$ cat src/rtl/key_matrix_scanner_pkg.sv
// Shared definitions for the key matrix scanner.
//   KEY_CODE_W : width of the key code presented to the consumer
//   key_index  : maps (row, col) to the key code / keys_down bit index
package key_matrix_scanner_pkg;

  localparam int KEY_CODE_W = 4;

  function automatic logic [KEY_CODE_W-1:0] key_index(input int row,
                                                      input int col,
                                                      input int num_cols);
    return KEY_CODE_W'(row * num_cols + col);
  endfunction

endpackage

$ cat src/rtl/key_debounce.sv
// Per-key debouncer. The counter only advances on this key's column sample.
// Ports:
//   clk        : system clock
//   rst        : synchronous active-high reset
//   sample_en  : one-cycle strobe, this key's column is being sampled
//   raw        : synchronized row level for this key
//   level      : debounced key level
//   rise_pulse : one-cycle pulse the cycle after level goes 0->1
module key_debounce
  import key_matrix_scanner_pkg::*;
#(
  parameter int DEBOUNCE_SCANS = 4
) (
  input  logic clk,
  input  logic rst,
  input  logic sample_en,
  input  logic raw,
  output logic level,
  output logic rise_pulse
);

  localparam int CNT_W = $clog2(DEBOUNCE_SCANS + 1);

  logic [CNT_W-1:0] cnt_q, cnt_d;
  logic             level_q, level_d;
  logic             rise_q, rise_d;
  logic [CNT_W-1:0] cnt_inc;

  assign cnt_inc = cnt_q + 1'b1;

  always_comb begin
    cnt_d   = cnt_q;
    level_d = level_q;
    rise_d  = 1'b0;
    if (sample_en) begin
      if (raw == level_q) begin
        cnt_d = '0;
      end else if (cnt_inc == CNT_W'(DEBOUNCE_SCANS)) begin
        // Enough disagreeing samples in a row: accept the new level.
        level_d = ~level_q;
        cnt_d   = '0;
        rise_d  = ~level_q;
      end else begin
        cnt_d = cnt_inc;
      end
    end
  end

  always_ff @(posedge clk) begin
    if (rst) begin
      cnt_q   <= '0;
      level_q <= 1'b0;
      rise_q  <= 1'b0;
    end else begin
      cnt_q   <= cnt_d;
      level_q <= level_d;
      rise_q  <= rise_d;
    end
  end

  assign level      = level_q;
  assign rise_pulse = rise_q;

endmodule

$ cat src/rtl/key_matrix_scanner.sv
// Push-button matrix scanner: drives one-hot columns, synchronizes and
// debounces every key, and turns debounced presses into single events held
// in a one-entry valid/ack slot.
// Ports:
//   clk       : system clock
//   rst       : synchronous active-high reset
//   COL_SEL   : one-hot column drive
//   ROW_IN    : asynchronous row returns (high = pressed)
//   key_valid : an event is pending
//   key_code  : pending key index (row*NUM_COLS+col), stable while valid
//   key_ack   : consumer accepts the pending event
//   key_lost  : sticky, at least one press event was dropped
//   keys_down : debounced level of every key, bit index = key code
module key_matrix_scanner
  import key_matrix_scanner_pkg::*;
#(
  parameter int NUM_COLS       = 4,
  parameter int NUM_ROWS       = 4,
  parameter int SCAN_DIV       = 1000,
  parameter int DEBOUNCE_SCANS = 4
) (
  input  logic                           clk,
  input  logic                           rst,
  output logic [NUM_COLS-1:0]            COL_SEL,
  input  logic [NUM_ROWS-1:0]            ROW_IN,
  output logic                           key_valid,
  output logic [KEY_CODE_W-1:0]          key_code,
  input  logic                           key_ack,
  output logic                           key_lost,
  output logic [NUM_ROWS*NUM_COLS-1:0]   keys_down
);

  localparam int NUM_KEYS = NUM_ROWS * NUM_COLS;
  localparam int DW_W     = $clog2(SCAN_DIV);

  logic [DW_W-1:0]       dwell_q, dwell_d;
  logic [NUM_COLS-1:0]   col_q, col_d;
  logic [NUM_ROWS-1:0]   row_meta_q, row_sync_q;
  logic                  valid_q, valid_d;
  logic [KEY_CODE_W-1:0] code_q, code_d;
  logic                  lost_q, lost_d;

  logic                  sample_en;
  logic [NUM_KEYS-1:0]   rise;
  logic                  evt_any;
  logic                  evt_multi;
  logic [KEY_CODE_W-1:0] evt_code;
  logic                  slot_load;
  logic                  slot_drop;

  // The last cycle of a column's dwell is its sample point, giving the rows
  // time to settle and pass through the synchronizer.
  assign sample_en = (dwell_q == DW_W'(SCAN_DIV - 1));

  always_comb begin
    dwell_d = dwell_q + 1'b1;
    col_d   = col_q;
    if (sample_en) begin
      dwell_d = '0;
      col_d   = (col_q << 1) | (col_q >> (NUM_COLS - 1));
    end
  end

  for (genvar r = 0; r < NUM_ROWS; r++) begin : g_row
    for (genvar c = 0; c < NUM_COLS; c++) begin : g_col
      key_debounce #(
        .DEBOUNCE_SCANS(DEBOUNCE_SCANS)
      ) u_deb (
        .clk       (clk),
        .rst       (rst),
        .sample_en (sample_en & col_q[c]),
        .raw       (row_sync_q[r]),
        .level     (keys_down[r*NUM_COLS+c]),
        .rise_pulse(rise[r*NUM_COLS+c])
      );
    end
  end

  // All rises in one cycle come from the same column. Walking rows from the
  // top down lets the lowest row overwrite, so it wins; a second hit marks
  // that the other events are being dropped.
  always_comb begin
    evt_any   = 1'b0;
    evt_multi = 1'b0;
    evt_code  = '0;
    for (int r = NUM_ROWS - 1; r >= 0; r--) begin
      for (int c = 0; c < NUM_COLS; c++) begin
        if (rise[r*NUM_COLS+c]) begin
          if (evt_any) evt_multi = 1'b1;
          evt_any  = 1'b1;
          evt_code = key_index(r, c, NUM_COLS);
        end
      end
    end
  end

  assign slot_load = evt_any && (!valid_q || key_ack);
  assign slot_drop = evt_multi || (evt_any && valid_q && !key_ack);

  always_comb begin
    valid_d = valid_q;
    code_d  = code_q;
    lost_d  = lost_q;
    if (slot_load) begin
      valid_d = 1'b1;
      code_d  = evt_code;
    end else if (key_ack && valid_q) begin
      valid_d = 1'b0;
    end
    // A drop in the same cycle as an ack keeps the flag set.
    if (slot_drop) begin
      lost_d = 1'b1;
    end else if (key_ack && valid_q) begin
      lost_d = 1'b0;
    end
  end

  always_ff @(posedge clk) begin
    if (rst) begin
      dwell_q    <= '0;
      col_q      <= NUM_COLS'(1);
      row_meta_q <= '0;
      row_sync_q <= '0;
      valid_q    <= 1'b0;
      code_q     <= '0;
      lost_q     <= 1'b0;
    end else begin
      dwell_q    <= dwell_d;
      col_q      <= col_d;
      row_meta_q <= ROW_IN;
      row_sync_q <= row_meta_q;
      valid_q    <= valid_d;
      code_q     <= code_d;
      lost_q     <= lost_d;
    end
  end

  assign COL_SEL   = col_q;
  assign key_valid = valid_q;
  assign key_code  = code_q;
  assign key_lost  = lost_q;

endmodule

$ cat config.mk
export PLATFORM = ihp-sg13g2
export DESIGN_NAME = key_matrix_scanner
export DESIGN_NICKNAME = d
export VERILOG_FILES = /design/src/rtl/key_matrix_scanner_pkg.sv /design/src/rtl/key_debounce.sv /design/src/rtl/key_matrix_scanner.sv
export SDC_FILE = /design/constraint.sdc
export NUM_CORES = 1
export LEC_CHECK = 0
export BUFFER_PORTS_ARGS = -buffer_cell sg13g2_buf_4
export CAP_MARGIN = 30
export CORE_MARGIN = 25
export CORE_UTILIZATION = 65
export CTS_BUF_LIST = sg13g2_buf_16
export CTS_CLUSTER_DIAMETER = 80
export DETAILED_ROUTE_END_ITERATION = 10
export GPL_ROUTABILITY_DRIVEN = 0
export PLACE_DENSITY_LB_ADDON = 0.2
export SETUP_SLACK_MARGIN = 0.2
export SYNTH_ARGS = -nofsm -noshare
export SYNTH_HDL_FRONTEND = slang
export SYNTH_SLANG_ARGS = --single-unit
$ cat constraint.sdc
create_clock -name clk -period 2 [get_ports clk]
set_input_delay 0.5 -clock clk [delete_from_list [all_inputs] [get_ports clk]]
set_output_delay 0.5 -clock clk [all_outputs]
set_load 0.005 [all_outputs]
$ cat ihp-sg13g2_excerpts/config.mk
# Excerpt of ihp-sg13g2/config.mk
# A value set with ?= is a default, which the design's own settings replace.
export DONT_USE_CELLS += \
sg13g2_lgcp_1 \
sg13g2_sighold \
sg13g2_slgcp_1 \
sg13g2_dfrbp_2
export CORE_MARGIN ?= 17.5
export PLACE_DENSITY ?= 0.65
export MIN_ROUTING_LAYER    ?= Metal2
export MAX_ROUTING_LAYER    ?= Metal5
$ cat ihp-sg13g2_excerpts/tech.lef
# Excerpt of ihp-sg13g2/lef/sg13g2_tech.lef
LAYER Metal1
  TYPE ROUTING ;
  DIRECTION HORIZONTAL ;
  PITCH 0.42 ;
  WIDTH 0.16 ;
END Metal1
LAYER Metal2
  TYPE ROUTING ;
  DIRECTION VERTICAL ;
  PITCH 0.48 ;
  WIDTH 0.20 ;
END Metal2
LAYER Metal3
  TYPE ROUTING ;
  DIRECTION HORIZONTAL ;
  PITCH 0.42 ;
  WIDTH 0.20 ;
END Metal3
LAYER Metal4
  TYPE ROUTING ;
  DIRECTION VERTICAL ;
  PITCH 0.48 ;
  WIDTH 0.20 ;
END Metal4
LAYER Metal5
  TYPE ROUTING ;
  DIRECTION HORIZONTAL ;
  PITCH 0.42 ;
  WIDTH 0.20 ;
END Metal5
# Excerpt of ihp-sg13g2/lef/sg13g2_stdcell.lef
SITE CoreSite
  CLASS CORE ;
  SIZE 0.48 BY 3.78 ;
END CoreSite
$ cat ihp-sg13g2_excerpts/setRC.tcl
# Excerpt of ihp-sg13g2/setRC.tcl
# kohm/um and pF/um, for estimates until the routed wires are extracted.
set_layer_rc -layer Metal2 -resistance 2.53519E-03 -capacitance 1.69121E-04
set_layer_rc -layer Metal3 -resistance 1.54329E-03 -capacitance 1.82832E-04
set_layer_rc -layer Metal4 -resistance 6.31424E-04 -capacitance 1.66454E-04
set_layer_rc -layer Metal5 -resistance 6.84051E-04 -capacitance 8.57431E-05
set_wire_rc -signal -resistance 2.07259E-03 -capacitance 1.73072E-04
set_wire_rc -clock -resistance 2.48603E-03 -capacitance 1.44812E-04
$ cat ihp-sg13g2_excerpts/cells.lib
/* Excerpt of the cell library that the flow read, with its values unchanged. It holds, for a
   selection of cell families, the type with the most instances after synthesis of the first run. It
   also covers part of the worst setup path after synthesis of the first run. Some of that path's
   arcs have their delay table, with only the index points near the path's slews and loads. The
   other tables are samples, cut to their first index points. Other cells, attributes and tables are
   omitted. */
/* ihp-sg13g2/lib/sg13g2_stdcell_typ_1p20V_25C.lib */
library (sg13g2_stdcell_typ_1p20V_25C) {
  delay_model : table_lookup;
  capacitive_load_unit (1,pf);
  leakage_power_unit : "1pW";
  time_unit : "1ns";
  voltage_unit : "1V";
  nom_temperature : 25;
  nom_voltage : 1.2;
  operating_conditions (sg13g2_stdcell_typ_1p20V_25C) {
    process : 1;
    temperature : 25;
    voltage : 1.2;
  }
  lu_table_template (TIMING_DELAY_7x7ds1) {
    variable_1 : input_net_transition;
    variable_2 : total_output_net_capacitance;
  }
  power_lut_template (passive_POWER_7x1ds1) {
    variable_1 : input_transition_time;
  }
  cell (sg13g2_a21oi_1) {
    area : 9.072;
    cell_leakage_power : 114.477;
    pin (Y) {
      direction : "output";
      function : "!((A1*A2)+B1)";
      timing () {
        related_pin : "A2";
        timing_sense : negative_unate;
        timing_type : combinational;
        cell_rise (TIMING_DELAY_7x7ds1) {
          index_1 ("0.0186, 0.0966, 0.174");
          index_2 ("0.001, 0.0234");
          values ( \
            "0.0549455, 0.186451", \
            "0.0831245, 0.219637", \
            "0.100136, 0.247476" \
          );
        }
      }
    }
    pin (A1) {
      direction : "input";
      capacitance : 0.00301392;
      rise_capacitance : 0.00298592;
      fall_capacitance : 0.00304192;
    }
    pin (A2) {
      direction : "input";
      capacitance : 0.00304949;
      rise_capacitance : 0.00309582;
      fall_capacitance : 0.00300316;
    }
    pin (B1) {
      direction : "input";
      capacitance : 0.00287829;
      rise_capacitance : 0.0029488;
      fall_capacitance : 0.00280779;
    }
  }
  cell (sg13g2_and2_1) {
    area : 9.072;
    pin (X) {
      direction : "output";
      function : "(A*B)";
      timing () {
        related_pin : "B";
        timing_sense : positive_unate;
        timing_type : combinational;
        cell_rise (TIMING_DELAY_7x7ds1) {
          index_1 ("0.0186, 0.0966, 0.174");
          index_2 ("0.001, 0.0234, 0.039");
          values ( \
            "0.0708644, 0.139707, 0.183297", \
            "0.101782, 0.171414, 0.21506", \
            "0.12286, 0.19369, 0.237393" \
          );
        }
      }
    }
    pin (A) {
      direction : "input";
      capacitance : 0.00254256;
      rise_capacitance : 0.00254437;
      fall_capacitance : 0.00254074;
    }
    pin (B) {
      direction : "input";
      capacitance : 0.00253612;
      rise_capacitance : 0.0025895;
      fall_capacitance : 0.00248274;
    }
  }
  cell (sg13g2_buf_1) {
    area : 7.2576;
    pin (X) {
      direction : "output";
      function : "A";
      timing () {
        related_pin : "A";
        timing_sense : positive_unate;
        timing_type : combinational;
        cell_rise (TIMING_DELAY_7x7ds1) {
          index_1 ("0.0186, 0.0966");
          index_2 ("0.001, 0.0234, 0.039");
          values ( \
            "0.0497009, 0.115315, 0.158891", \
            "0.0829743, 0.149228, 0.192875" \
          );
        }
      }
    }
    pin (A) {
      direction : "input";
      capacitance : 0.00226339;
      rise_capacitance : 0.00229273;
      fall_capacitance : 0.00223405;
    }
  }
  cell (sg13g2_dfrbpq_1) {
    area : 48.9888;
    cell_leakage_power : 510.516;
    pin (Q) {
      direction : "output";
      function : "IQ";
      timing () {
        related_pin : "CLK";
        timing_sense : non_unate;
        timing_type : rising_edge;
        cell_rise (TIMING_DELAY_7x7ds1) {
          index_1 ("0.0186, 0.0966");
          index_2 ("0.001, 0.0234");
          values ( \
            "0.156312, 0.221556", \
            "0.193883, 0.259702" \
          );
        }
      }
    }
    pin (CLK) {
      direction : "input";
      capacitance : 0.00276968;
      rise_capacitance : 0.00296935;
      fall_capacitance : 0.00253673;
      internal_power () {
        rise_power (passive_POWER_7x1ds1) {
          index_1 ("0.0186, 0.0966");
          values ( \
            "0.0110468, 0.0106605" \
          );
        }
      }
    }
    pin (D) {
      direction : "input";
      capacitance : 0.00141962;
      rise_capacitance : 0.00140953;
      fall_capacitance : 0.00142972;
    }
    pin (RESET_B) {
      direction : "input";
      capacitance : 0.00508666;
      rise_capacitance : 0.00509659;
      fall_capacitance : 0.00507838;
    }
    ff (IQ,IQN) {
      clear : "RESET_B'";
      clocked_on : "CLK";
      next_state : "D";
    }
  }
  cell (sg13g2_nand4_1) {
    area : 10.8864;
    pin (Y) {
      direction : "output";
      function : "!(A*B*C*D)";
      timing () {
        related_pin : "D";
        timing_sense : negative_unate;
        timing_type : combinational;
        cell_fall (TIMING_DELAY_7x7ds1) {
          index_1 ("0.0186, 0.0966");
          index_2 ("0.001, 0.0234, 0.039");
          values ( \
            "0.0829563, 0.26089, 0.383439", \
            "0.108794, 0.289985, 0.412895" \
          );
        }
      }
    }
    pin (A) {
      direction : "input";
      capacitance : 0.00287103;
      rise_capacitance : 0.00290247;
      fall_capacitance : 0.00283958;
    }
    pin (B) {
      direction : "input";
      capacitance : 0.00301034;
      rise_capacitance : 0.00310698;
      fall_capacitance : 0.00291369;
    }
    pin (C) {
      direction : "input";
      capacitance : 0.00302907;
      rise_capacitance : 0.00313842;
      fall_capacitance : 0.00291972;
    }
    pin (D) {
      direction : "input";
      capacitance : 0.00299934;
      rise_capacitance : 0.00312127;
      fall_capacitance : 0.00287742;
    }
  }
  cell (sg13g2_nor2_1) {
    area : 7.2576;
    cell_leakage_power : 82.9235;
    pin (Y) {
      direction : "output";
      function : "!(A+B)";
    }
    pin (A) {
      direction : "input";
      capacitance : 0.00304068;
      rise_capacitance : 0.00301218;
      fall_capacitance : 0.00306918;
    }
    pin (B) {
      direction : "input";
      capacitance : 0.00291906;
      rise_capacitance : 0.00299277;
      fall_capacitance : 0.00284534;
    }
  }
  cell (sg13g2_nor4_1) {
    area : 10.8864;
    pin (Y) {
      direction : "output";
      function : "!(A+B+C+D)";
      timing () {
        related_pin : "C";
        timing_sense : negative_unate;
        timing_type : combinational;
        cell_rise (TIMING_DELAY_7x7ds1) {
          index_1 ("0.0186, 0.0966, 0.174, 0.3294");
          index_2 ("0.001, 0.0234");
          values ( \
            "0.0976314, 0.364548", \
            "0.121566, 0.390387", \
            "0.138547, 0.414868", \
            "0.163263, 0.464243" \
          );
        }
      }
    }
    pin (A) {
      direction : "input";
      capacitance : 0.00298675;
      rise_capacitance : 0.0029524;
      fall_capacitance : 0.00302109;
    }
    pin (B) {
      direction : "input";
      capacitance : 0.003003;
      rise_capacitance : 0.00299387;
      fall_capacitance : 0.00301212;
    }
    pin (C) {
      direction : "input";
      capacitance : 0.00297233;
      rise_capacitance : 0.00298617;
      fall_capacitance : 0.00295848;
    }
    pin (D) {
      direction : "input";
      capacitance : 0.00283259;
      rise_capacitance : 0.00292446;
      fall_capacitance : 0.00274073;
    }
  }
}
### After elaboration in Yosys (flattened, before gate mapping)

Index checks and enable logic that the tools add are counted.

* ROM bits: 0
* latch bits: 0
* register bits after elaboration: 108
* logic and storage cells: 302
* memories kept: 0
* memory bits (writable): 0

* bitwise gates (word level): 57
* div/mod/pow operators: 0
* $lt $le $gt $ge: 0
* equality and inequality tests: 33
* shift operators: 0
* reductions and logical operators: 43
* add/sub/neg operators: 17
* muxes and demuxes: 97
* $mul: 0

Operators by type and width (number)
* $mux W3: 32
* $mux W4: 16
* $reduce_or A4 Y1: 16
* $not A1 Y1: 52
* $mux W1: 49
* $add A3 B1 Y3 const B: 16
* $eq A3 B3 Y1 const B: 16
* $reduce_and A3 Y1: 16
* $eq A1 B1 Y1: 16
* $add A10 B1 Y10 const B: 1
* $eq A10 B10 Y1 const B: 1
* $and A1 B1 Y1: 4
* $logic_and A1 B1 Y1: 4
* $or A4 B1 Y4: 1
* $reduce_bool A2 Y1: 2
* $logic_not A1 Y1: 2
* $logic_or A1 B1 Y1: 2
* $reduce_or A2 Y1: 1

### Logic depth before layout (Yosys ltp)

Gate-level depths: netlist of the first run.

* depth in word-level cells: 33
* depth in mapped cells: 7
* depth with buffers taken out: 6

### By module

A second synthesis of the first run with hierarchy kept.

* cells, all modules: 551
* area, all modules: 9521.9 um^2

By module, submodules not included
* key_debounce: area each 426.4 um^2, instances 16, cells each 24
* key_matrix_scanner: area each 2699.8 um^2, instances 1, cells each 167

### Least setup slack after synthesis of the first run

OpenSTA, ideal clock, no wires.

* kind: reg-to-reg
* start point: register dwell_q[5]
* end point: register g_row[0].g_col[0].u_deb.cnt_q[1]
* data required time: 1.873 ns
* setup time: 0.127 ns
* slack: 0.774 ns
* data arrival time: 1.100 ns
* stages on the path, launching flop included: 8
* cell sequence: dfrbpq_1 nand4_1 nor4_1 buf_2 and2_1 buf_1 nand4_1 a21oi_1

* longest elaborated chain between the ends: 2

RTL lines
* start: declaration: RTL line key_matrix_scanner.sv:36 `logic [DW_W-1:0] dwell_q, dwell_d;`
* start signal: assignment: RTL line key_matrix_scanner.sv:128 `dwell_q <= dwell_d;`
* $eq A10 B10 Y1: RTL line key_matrix_scanner.sv:53 `assign sample_en = (dwell_q == DW_W'(SCAN_DIV - 1));`
* $and A1 B1 Y1: RTL line key_matrix_scanner.sv:71 `.sample_en (sample_en & col_q[c]),`
* end signal: assignment: RTL line key_debounce.sv:55 `cnt_q <= cnt_d;`
* end: declaration: RTL line key_debounce.sv:24 `logic [CNT_W-1:0] cnt_q, cnt_d;`

No other way between the ends.
A chain may end at the register's enable or synchronous reset.

### Worst setup path in the final report of the first run

* start point: register dwell_q[5]
* end point: register g_row[2].g_col[3].u_deb.cnt_q[0]

* longest elaborated chain between the ends: 2

RTL lines (RTL line)
* $eq A10 B10 Y1: key_matrix_scanner.sv:53
* $and A1 B1 Y1: key_matrix_scanner.sv:71
* end signal: assignment: key_debounce.sv:55
* end: declaration: key_debounce.sv:24

No other way between the ends.

### Use of the excerpt's cells after synthesis of the first run

Cells by type
* dfrbpq_1: number 108, area 5290.8 um^2
* a21oi_1: number 78, area 707.6 um^2
* nor2_1: number 74, area 537.1 um^2
* buf_1: number 33, area 239.5 um^2
* nor4_1: number 19, area 206.8 um^2
* nand4_1: number 18, area 196.0 um^2
* and2_1: number 5, area 45.4 um^2
* types not in the excerpt (22): number 284, area 2741.6 um^2
* all cells: number 619, area 9964.7 um^2

### Worst setup path after synthesis of the first run, arc by arc

OpenSTA, ideal clock, no wires.

* kind: reg-to-reg
* clock arrival at the launching flip-flop: 0.0000 ns

Arc by arc
* dfrbpq_1: timing arc CLK -> Q, transitions rise -> rise, slew at the input 0.0000 ns, output load 0.0180 pF, cell delay 0.1966 ns, output arrival 0.1966 ns
* nand4_1: timing arc D -> Y, transitions rise -> fall, slew at the input 0.0822 ns, output load 0.0116 pF, cell delay 0.1898 ns, output arrival 0.3864 ns
* nor4_1: timing arc C -> Y, transitions fall -> rise, slew at the input 0.1638 ns, output load 0.0027 pF, cell delay 0.1568 ns, output arrival 0.5432 ns
* buf_2: timing arc A -> X, transitions rise -> rise, slew at the input 0.1220 ns, output load 0.0394 pF, cell delay 0.1616 ns, output arrival 0.7048 ns
* and2_1: timing arc B -> X, transitions rise -> rise, slew at the input 0.0912 ns, output load 0.0023 pF, cell delay 0.1037 ns, output arrival 0.8084 ns
* buf_1: timing arc A -> X, transitions rise -> rise, slew at the input 0.0260 ns, output load 0.0155 pF, cell delay 0.0953 ns, output arrival 0.9038 ns
* nand4_1: timing arc D -> Y, transitions rise -> fall, slew at the input 0.0724 ns, output load 0.0030 pF, cell delay 0.1169 ns, output arrival 1.0206 ns
* a21oi_1: timing arc A2 -> Y, transitions fall -> rise, slew at the input 0.0789 ns, output load 0.0014 pF, cell delay 0.0792 ns, output arrival 1.0998 ns

* data arrival time: 1.0998 ns
* data required time: 1.8735 ns
* slack: 0.7736 ns

==> impl_metrics.csv, run 1 <==
group,metric,value,unit
yosys,netlist_area,9965,µm²
clock_tree,path_clk_slew,30,ps
die,dieArea,30210,µm²
timing,fmaxAchievable,0.6018,GHz
drt,antenna_left,0,
placement,dp.cells,743,
die,fp.coreArea,14920,µm²
hold_path,hold_class,"flip-flop to flip-flop",
drt,num_vias,4568,
timing,tightest_slew,408.1,ps
clock_tree,clockBufferDepth,2,
die,boundaryPins,33,
timing,fin_crit_sh,83.08,%
critical_path,critPathBufInv,1,
timing,tns,0,ps
die,num_rows,32,
yosys,synth-seq-cells,108,
drt,drc_errors,0,
yosys,ys_warn_count,1,
finish,layout.cells.most_common_list,"108 x dfrbpq_1, 108 x tiehi, 78 x a21oi_1",
grt,grt_first_pass_wirelength,28110,µm
finish,n_antenna_cell,0,
finish,nets,769,
clock_tree,cts_root_buf,"buf_16",
finish,fin_cells,764,
timing,slew_headroom,83.72,%
critical_path,critPathMaxStageDelay,300,ps
critical_path,crit_chain,"nand4_1 -> nor4_2 -> nand2_1 -> buf_1 -> nor3_1 -> a21oi_1 -> nor2_1",
yosys,seq_area_frac_synth,53.10,%
clock_tree,clk_latency,210,ps
critical_path,arrival,1750,ps
power,irDropWorstVdd,7229,µV
timing,finalCriticalPeriod,1662,ps
outcome,violations,"fanout limit",
power,power,0.004861,W
critical_path,worstSetupEndpointType,"flip-flop",
critical_path,worstPathRequired,2090,ps
die,die_w,173.8,µm
critical_path,slowest_stage,"nand2_1",
clock_tree,cts_made_buffers,17,
timing,final-hold-violation-count,0,
timing,rsz0062_at_grt,"no",
power,p_leak,275.8,nW
finish,layout-drive-gt1-share,7.592,%
timing,setup_violations,0,
grt,antenna_found_initial,0,
clock_tree,postCtsSetupBuffers,0,
power,power.density,413.1,nW/µm²
critical_path,rrSetupSlack,340,ps
outcome,outcome,"finished, violations left",
finish,fin_util,78.87,%
grt,grt_max_degree,17,
yosys,postSynthAreaPerCell,16.10,µm²
run,drv_cap,0,
yosys,synth_cell_types,29,
drt,drt_first_pass_iters,5,
drt,routed_via_density,5.979,
die,initial_utilization,66.78,%
placement,port_buffers,32,
drt,wl_per_cell,22.48,µm
clock_tree,cts_num_sinks,108,
critical_path,start_kind,"flip-flop",
timing,drv_fanout,1,
yosys,ys.flop_type,"dfrbpq_1",
critical_path,critPathKind,"flip-flop to flip-flop",
finish,area_growth,18.10,%
placement,dp_hpwl,12610,µm
timing,fin_skew,5.256,ps
grt,overflow,0,
drt,dr.first_iter.drc_count,315,
clock_tree,cts_tree,"built",
clock_tree,holdBufCountCts,0,
die,n_tap_cell,0,
die,die_h,173.8,µm
critical_path,critPathTopFamily,"simple AND/OR/NAND/NOR gates",
yosys,synthCells,619,
grt,grt_usage,7.740,%
timing,drv_slew,0,
grt,grt_pass1_vias,4418,
clock_tree,htree_levels,4,
drt,wirelength,17180,µm
critical_path,cp_max_fo,8,
-- path summary, 6_finish.rpt --
| kind | start | end | cells after the start |
|---|---|---|---|
| worst max-delay path | dwell_q[5] | g_row[2].g_col[3].u_deb.cnt_q[0] | 7 |
| worst min-delay path | row_meta_q[2] | row_sync_q[2] | 1 |
| worst max register to register | dwell_q[5] | g_row[2].g_col[3].u_deb.cnt_q[0] | 7 |
| worst min register to register | row_meta_q[2] | row_sync_q[2] | 1 |
-- synthesized netlist by cell type (18+ instances only) --
cell type,count,area (µm²)
nand2b_1,24,217.7
xor2_1,22,319.3
nor3_1,36,326.6
buf_1,33,239.5
nor2_1,74,537.1
a21oi_1,78,707.6
inv_1,43,234.1
o21ai_1,47,426.4
nand2_1,46,333.8
nand4_1,18,196.0
nor4_1,19,206.8
dfrbpq_1,108,5291
xnor2_1,21,304.8
-- per-stage QoR --
stage               setup slack, ps  hold WS, ps  instance area [µm²]
finish                        338.4        256.7                11770
global route                  205.1        266.0                11770
CTS                           309.6        258.7                11770
detailed placement            350.7        251.3                10970
global placement              448.7        247.2                10970
floorplan                     773.7        246.4                10740
-- cells by family after synthesis --
kind of cell              Yosys count  share of synthesized area [%]
and+or+nand+nor                   250                          21.74
AOI/OAI and AO/OA                 129                          11.94
DFF                               108                          53.10
buffers and inverters              88                          6.883
xor gates and xnor gates           43                          6.264
other                               1                        0.07283
-- flip-flops by register name, indices dropped and copies added, names as in the netlist --
register,count
COL_SEL,4
key_code,4
g_row.g_col.u_deb.rise_pulse,16
g_row.g_col.u_deb.level,16
row_sync_q,4
row_meta_q,4
key_lost,1
key_valid,1
dwell_q,10
g_row.g_col.u_deb.cnt_q,48
-- layout make-up --
class,count,area (µm²)
sequential,108,5291
clock inverter,4,21.77
clock buffer,17,771.1
fill,574,3153
inverter,43,234.1
multi-input combinational,422,3981
tie,108,783.8
timing repair buffer,62,685.8
-- power by group --
part / switching (W) / internal [W]
Clock: 0.000591 / 0.00123
Sequential: 0.00000930 / 0.00294
Combinational: 0.0000647 / 0.0000273
-- per-layer routing --
metal	part of all wire (%)	up-vias	track usage [%]	wire [µm]
Metal4	4.4	4	0.4073	750
Metal1	-	2326	-	-
Metal3	39	172	10.41	6632
Metal2	57	2066	21.46	9791
Metal5	0.017	-	0	3
-- timing repair --
item	CTS	global route
resized for setup	0	1
setup endpoints to repair	0	7
endpoints found under the hold margin	0	0
(Power assumes the default switching activity.)
==> run 2, diff against run 1 <==
Settings changed: CORE_UTILIZATION 65 to 54.
Clock period 2 ns to 1.4 ns, I/O delays scaled along.
==> run 2 against run 1 <==
Compared with the run above: the flow still finishes with violations (fanout limit); critical path depth increased by 2; clock-buffer cell count unchanged; power increased by 44%; maximum frequency increased by 28%; highest routed layer is now Metal4.
==> impl_metrics.csv, run 2 (same netlist as run 1, synthesis figures left out) <==
group,metric,value,unit
power,irDropWorstVdd,9072,µV
critical_path,reg2reg_depth,9,
grt,grt_pass1_vias,4630,
critical_path,rrSetupSlack,100,ps
die,initial_utilization,55.64,%
die,fp.coreArea,17910,µm²
finish,area_growth,33.16,%
clock_tree,path_clk_slew,30,ps
clock_tree,cts_made_buffers,17,
critical_path,r2r-end,"g_row[1].g_col[1].u_deb.level",
finish,largest_reg_flops,48,
critical_path,cp_max_fo,5,
die,num_rows,35,
drt,drc_errors,0,
grt,overflow,0,
drt,metal4_length,922,µm
timing,final-hold-violation-count,0,
run,drv_cap,0,
timing,fin_hold_ws,256.5,ps
timing,fin_crit_sh,92.86,%
grt,antenna_found_initial,0,
hold_path,hold_end,"row_sync_q[3]",
timing,fmaxAchievable,0.7692,GHz
hold_path,min_path_cells,1,
drt,wl_per_cell,23.60,µm
drt,dr.first_iter.drc_count,247,
drt,wirelength,19400,µm
finish,layout-drive-gt1-share,23.72,%
timing,setup_violations,0,
timing,tightest_slew,306.5,ps
drt,highest_layer,"Metal4",
finish,n_antenna_cell,0,
drt,antenna_left,0,
placement,dp_hpwl,12890,µm
timing,drv_slew,0,
finish,fillCellCount,745,
clock_tree,cts_tree,"built",
finish,nets,827,
drt,drt_first_pass_iters,4,
clock_tree,clk_latency,210,ps
timing,tns,0,ps
grt,grt_max_degree,17,
drt,metal3_length,7638,µm
placement,port_buffers,32,
clock_tree,clockBufferDepth,2,
drt,num_vias,4762,
drt,drt-metal2-wl,10840,µm
timing,drv_fanout,1,
die,boundaryPins,33,
critical_path,arrival,1380,ps
power,power.internal,0.006002,W
hold_path,hold_class,"flip-flop to flip-flop",
finish,layout.cells.most_common_list,"108 x tiehi, 104 x dfrbpq_1, 57 x nor2_1",
power,p_clk_share,37.8,%
drt,routed_via_density,5.793,
critical_path,r2r_start,"dwell_q[1]",
critical_path,worstPathRequired,1480,ps
clock_tree,htree_levels,4,
timing,finalCriticalPeriod,1300,ps
die,die_w,185.8,µm
clock_tree,cts_root_buf,"buf_16",
critical_path,start_kind,"flip-flop",
power,power.share.combinational,2.1,%
grt,grt_first_pass_wirelength,29420,µm
die,die_h,185.8,µm
power,power.density,527.5,nW/µm²
timing,fin_skew,4.282,ps
hold_path,hp-start,"row_meta_q[3]",
outcome,outcome,"finished, violations left",
timing,rsz0062_at_grt,"yes",
outcome,violations,"fanout limit",
finish,final_common_cell,"tiehi",
power,p_leak,387.2,nW
power,swShare,14.25,%
critical_path,critPathKind,"flip-flop to flip-flop",
die,n_tap_cell,0,
timing,slew_headroom,87.78,%
die,dieArea,34540,µm²
power,pwr-share-seq,60.2,%
power,p_switching,0.0009972,W
clock_tree,cts_num_sinks,108,
critical_path,worstSetupEndpointType,"flip-flop",
grt,grt_usage,7.320,%
finish,top_register,"g_row.g_col.u_deb.cnt_q",
==> run 2: changes by cell type in the layout (fill, tap and decap cells not counted), sizes merged <==
cell | before | now
buf | 79 | 137
==> run 2: worst max-delay path by stage <==
stage / start / endpoint / slack (ps) / cells past startpoint
after floorplan: dwell_q[6] / g_row[0].g_col[0].u_deb.cnt_q[1] / 210 / 7
after global placement: dwell_q[7] / g_row[1].g_col[3].u_deb.level / 70 / 7
after detailed placement: dwell_q[7] / g_row[1].g_col[3].u_deb.cnt_q[1] / 6 / 7
after CTS: dwell_q[6] / g_row[2].g_col[3].u_deb.cnt_q[1] / 160 / 7
after global routing: dwell_q[8] / g_row[0].g_col[1].u_deb.level / 7 / 10
final: dwell_q[1] / g_row[1].g_col[1].u_deb.level / 100 / 9
==> run 2: area by class of cell <==
class / count / area (µm²) / share of cell area, %
clock buffer: 17 / 771.1 / 5.812
clock inverter: 4 / 21.77 / 0.1641
inverter: 43 / 234.1 / 1.764
multi-input combinational: 422 / 4536 / 34.19
sequential: 108 / 5298 / 39.93
tie: 108 / 783.8 / 5.907
timing repair buffer: 120 / 1624 / 12.24
==> run 2: critical path: stages, from the launching register on <==
cell,delay (ps)
dfrbpq_2,200
nand3_1,170
nor4_2,160
buf_4,150
buf_8,90
nand2_2,80
buf_4,110
nor2_1,60
nand2_1,70
a21oi_1,80
==> run 2: stage by stage <==
stage	util (%)	std cells	total power, W	instance area (µm²)	worst slack, ps
final	74.09	822	0.007000	13270	99.97
after global routing	74.09	822	0.007157	13270	6.723
after CTS	69.93	804	0.007012	12520	163.0
after detailed placement	62.33	761	0.004373	11160	6.477
after global placement	62.33	761	0.004369	11160	65.09
after floorplan	-	726	0.004330	10740	213.9
==> run 2: power groups by stage <==
stage	clock, W	combinational, W	sequential (W)
4_1_cts	0.00267	0.000134	0.00421
5_1_grt	0.00278	0.000165	0.00421
3_5_place_dp	0	0.000129	0.00424
3_3_place_gp	0	0.000126	0.00424
6_report	0.00264	0.000146	0.00421
2_1_floorplan	0	0.0000949	0.00424
==> run 2: per-layer routing <==
layer | up-vias | track usage, %
Metal1 | 2455 | -
Metal2 | 2156 | 19.60
Metal3 | 151 | 10.64
Metal4 | 0 | 0.05266
Metal5 | - | 0
==> run 2: repair_timing <==
action	4_1_cts	5_1_grt
pin swaps	27	73
setup endpoints to repair	78	87
hold buffers	0	0
gates resized for setup	63	88
cloned	0	0
setup buffers	22	18
==> run 3, diff against run 2 <==
Settings changed: GPL_TIMING_DRIVEN set to 0.
==> run 3 against run 2 <==
Compared with the run above: the run still ends with fanout limit unresolved; maximum frequency fell by 6.6%; sequential cell count is the same; clock skew about the same; power increased by 0.86%; register-to-register slack lost 90 ps; final area is 6.6% higher; core utilization rose by 4.9 points; worst setup slack got worse by 92 ps; combinational power rose by 26%; global-route usage grew 1.7 points; critical path type unchanged.
==> impl_metrics.csv, run 3 (same netlist as run 1, synthesis figures left out) <==
group,metric,value,unit
outcome,outcome,"finished, violations left",
outcome,violations,"fanout limit",
clock_tree,cts_made_buffers,17,
finish,fillCellCount,619,
critical_path,worst_path_most_repeated_cell,"buf_8",
die,fp.coreArea,17910,µm²
finish,fin_util,78.96,%
power,p_leak,366.4,nW
power,irDropWorstVdd,14780,µV
critical_path,crit_chain,"nand3_1 -> nor4_2 -> buf_8 -> nand2_2 -> buf_8 -> buf_16 -> o21ai_1 -> a21oi_1",
drt,antenna_left,0,
grt,grt_pass1_vias,4869,
finish,layout-drive-gt1-share,28.62,%
critical_path,critPathTopFamily,"simple AND/OR/NAND/NOR gates",
placement,dp_hpwl,15040,µm
drt,drc_errors,0,
die,n_tap_cell,0,
critical_path,start_kind,"flip-flop",
hold_path,min_path_cells,1,
finish,final_common_cell,"tiehi",
critical_path,cp_max_fo,8,
drt,routed_via_density,6.005,
finish,n_antenna_cell,0,
grt,grt_first_pass_wirelength,34460,µm
power,power.density,499.3,nW/µm²
critical_path,critPathKind,"flip-flop to flip-flop",
critical_path,rrSetupSlack,8,ps
timing,setup_violations,0,
critical_path,r2r-end,"g_row[2].g_col[3].u_deb.level",
power,p_switching,0.001047,W
timing,fin_crit_sh,99.45,%
critical_path,reg2reg_depth,8,
power,power,0.007060,W
clock_tree,cts_num_sinks,108,
critical_path,worstPathRequired,1480,ps
drt,num_vias,5182,
clock_tree,path_clk_slew,30,ps
critical_path,slowest_stage,"nor4_2",
finish,regArea,5311,µm²
critical_path,r2r_start,"dwell_q[2]",
clock_tree,clockBufferDepth,2,
timing,finalCriticalPeriod,1392,ps
grt,grt_usage,8.995,%
timing,slew_headroom,88.09,%
hold_path,hold_class,"flip-flop to flip-flop",
power,p_clk_share,37.8,%
grt,overflow,0,
hold_path,hold_end,"row_sync_q[0]",
finish,largest_reg_flops,48,
die,initial_utilization,55.64,%
finish,layout.cells.most_common_list,"108 x tiehi, 97 x dfrbpq_1, 57 x buf_1, 57 x nor2_1",
critical_path,critPathMaxStageDelay,220,ps
drt,metal4_length,2559,µm
run,drv_cap,0,
grt,antenna_found_initial,0,
timing,drv_fanout,1,
timing,rsz0062_at_grt,"yes",
critical_path,critPathBufInv,3,
clock_tree,cts_root_buf,"buf_16",
clock_tree,clk_latency,220,ps
clock_tree,cts_tree,"built",
finish,area_growth,41.90,%
power,power.share.combinational,2.6,%
drt,drt-metal2-wl,12440,µm
die,die_w,185.8,µm
die,die_h,185.8,µm
finish,multi_input_area,4648,µm²
timing,fin_skew,4.706,ps
power,swShare,14.84,%
grt,grt_max_degree,17,
critical_path,worstSetupEndpointType,"flip-flop",
critical_path,cp.depth,8,
drt,wl_per_cell,27.73,µm
drt,dr.first_iter.drc_count,388,
hold_path,hp-start,"row_meta_q[0]",
die,boundaryPins,33,
placement,port_buffers,31,
timing,drv_slew,0,
timing,tightest_slew,298.6,ps
timing,final-hold-violation-count,0,
drt,wirelength,23930,µm
clock_tree,htree_levels,4,
critical_path,arrival,1470,ps
power,power.internal,0.006012,W
timing,fmaxAchievable,0.7183,GHz
power,pwr-share-seq,59.6,%
die,dieArea,34540,µm²
finish,nets,868,
finish,top_register,"g_row.g_col.u_deb.cnt_q",
drt,drt_first_pass_iters,4,
drt,metal3_length,8930,µm
die,num_rows,35,
[run 3: cell types whose count changed in the layout (fill, tap and decap cells not counted), sizes merged]
cell | before | now
buf | 137 | 178
[run 3: layer usage]
| metal | vias to the layer above | share of wire [%] | GRT usage (%) |
|---|---|---|---|
| Metal1 | 2535 | - | - |
| Metal2 | 2337 | 52 | 24.89 |
| Metal3 | 308 | 37 | 12.17 |
| Metal4 | 2 | 11 | 0.4344 |
| Metal5 | - | 0.033 | 0 |
[run 3: worst max path at each step]
stage	start	to	slack (ps)
finish	dwell_q[2]	g_row[2].g_col[3].u_deb.level	8
global route	dwell_q[6]	g_row[2].g_col[3].u_deb.level	-100
CTS	dwell_q[8]	g_row[3].g_col[3].u_deb.cnt_q[1]	100
detailed placement	dwell_q[6]	g_row[2].g_col[2].u_deb.level	-370
global placement	dwell_q[6]	g_row[1].g_col[3].u_deb.rise_pulse	-210
floorplan	dwell_q[6]	g_row[0].g_col[0].u_deb.cnt_q[1]	210
[run 3: final cells by class]
cell class	count	area share, %
Buffer	45	4.196
Clock buffer	17	5.454
Clock inverter	4	0.1540
Inverter	43	1.655
Multi-Input combinational cell	422	32.88
Sequential cell	108	37.56
Tie cell	108	5.543
Timing Repair Buffer	116	12.56
[run 3: what timing repair did]
item / in CTS / in global routing
setup endpoints to repair: 104 / 103
pin swaps: 76 / 53
setup buffers: 39 / 23
hold buffers: 0 / 0
resized for setup: 138 / 90
[run 3: per-stage QoR]
step / hold slack (ps) / TNS, ps / area, µm² / setup WS, ps / std cells
after floorplan: 246.4 / 0 / 10740 / 213.9 / 726
after global placement: 248.4 / -3485 / 11190 / -210.7 / 757
after detailed placement: 256.8 / -19500 / 11360 / -372.8 / 780
after CTS: 264.6 / 0 / 13360 / 100.8 / 840
after global routing: 262.5 / -1068 / 14140 / -95.51 / 863
final: 261.4 / 0 / 14140 / 7.762 / 863
[run 3: power groups by stage]
stage                     Clock, W  Sequential [W]  Combinational [W]
after floorplan                  0         0.00424          0.0000949
after global placement           0         0.00424           0.000133
after detailed placement         0         0.00424           0.000150
after CTS                  0.00267         0.00421           0.000164
after global routing       0.00278         0.00421           0.000204
final                      0.00267         0.00421           0.000184
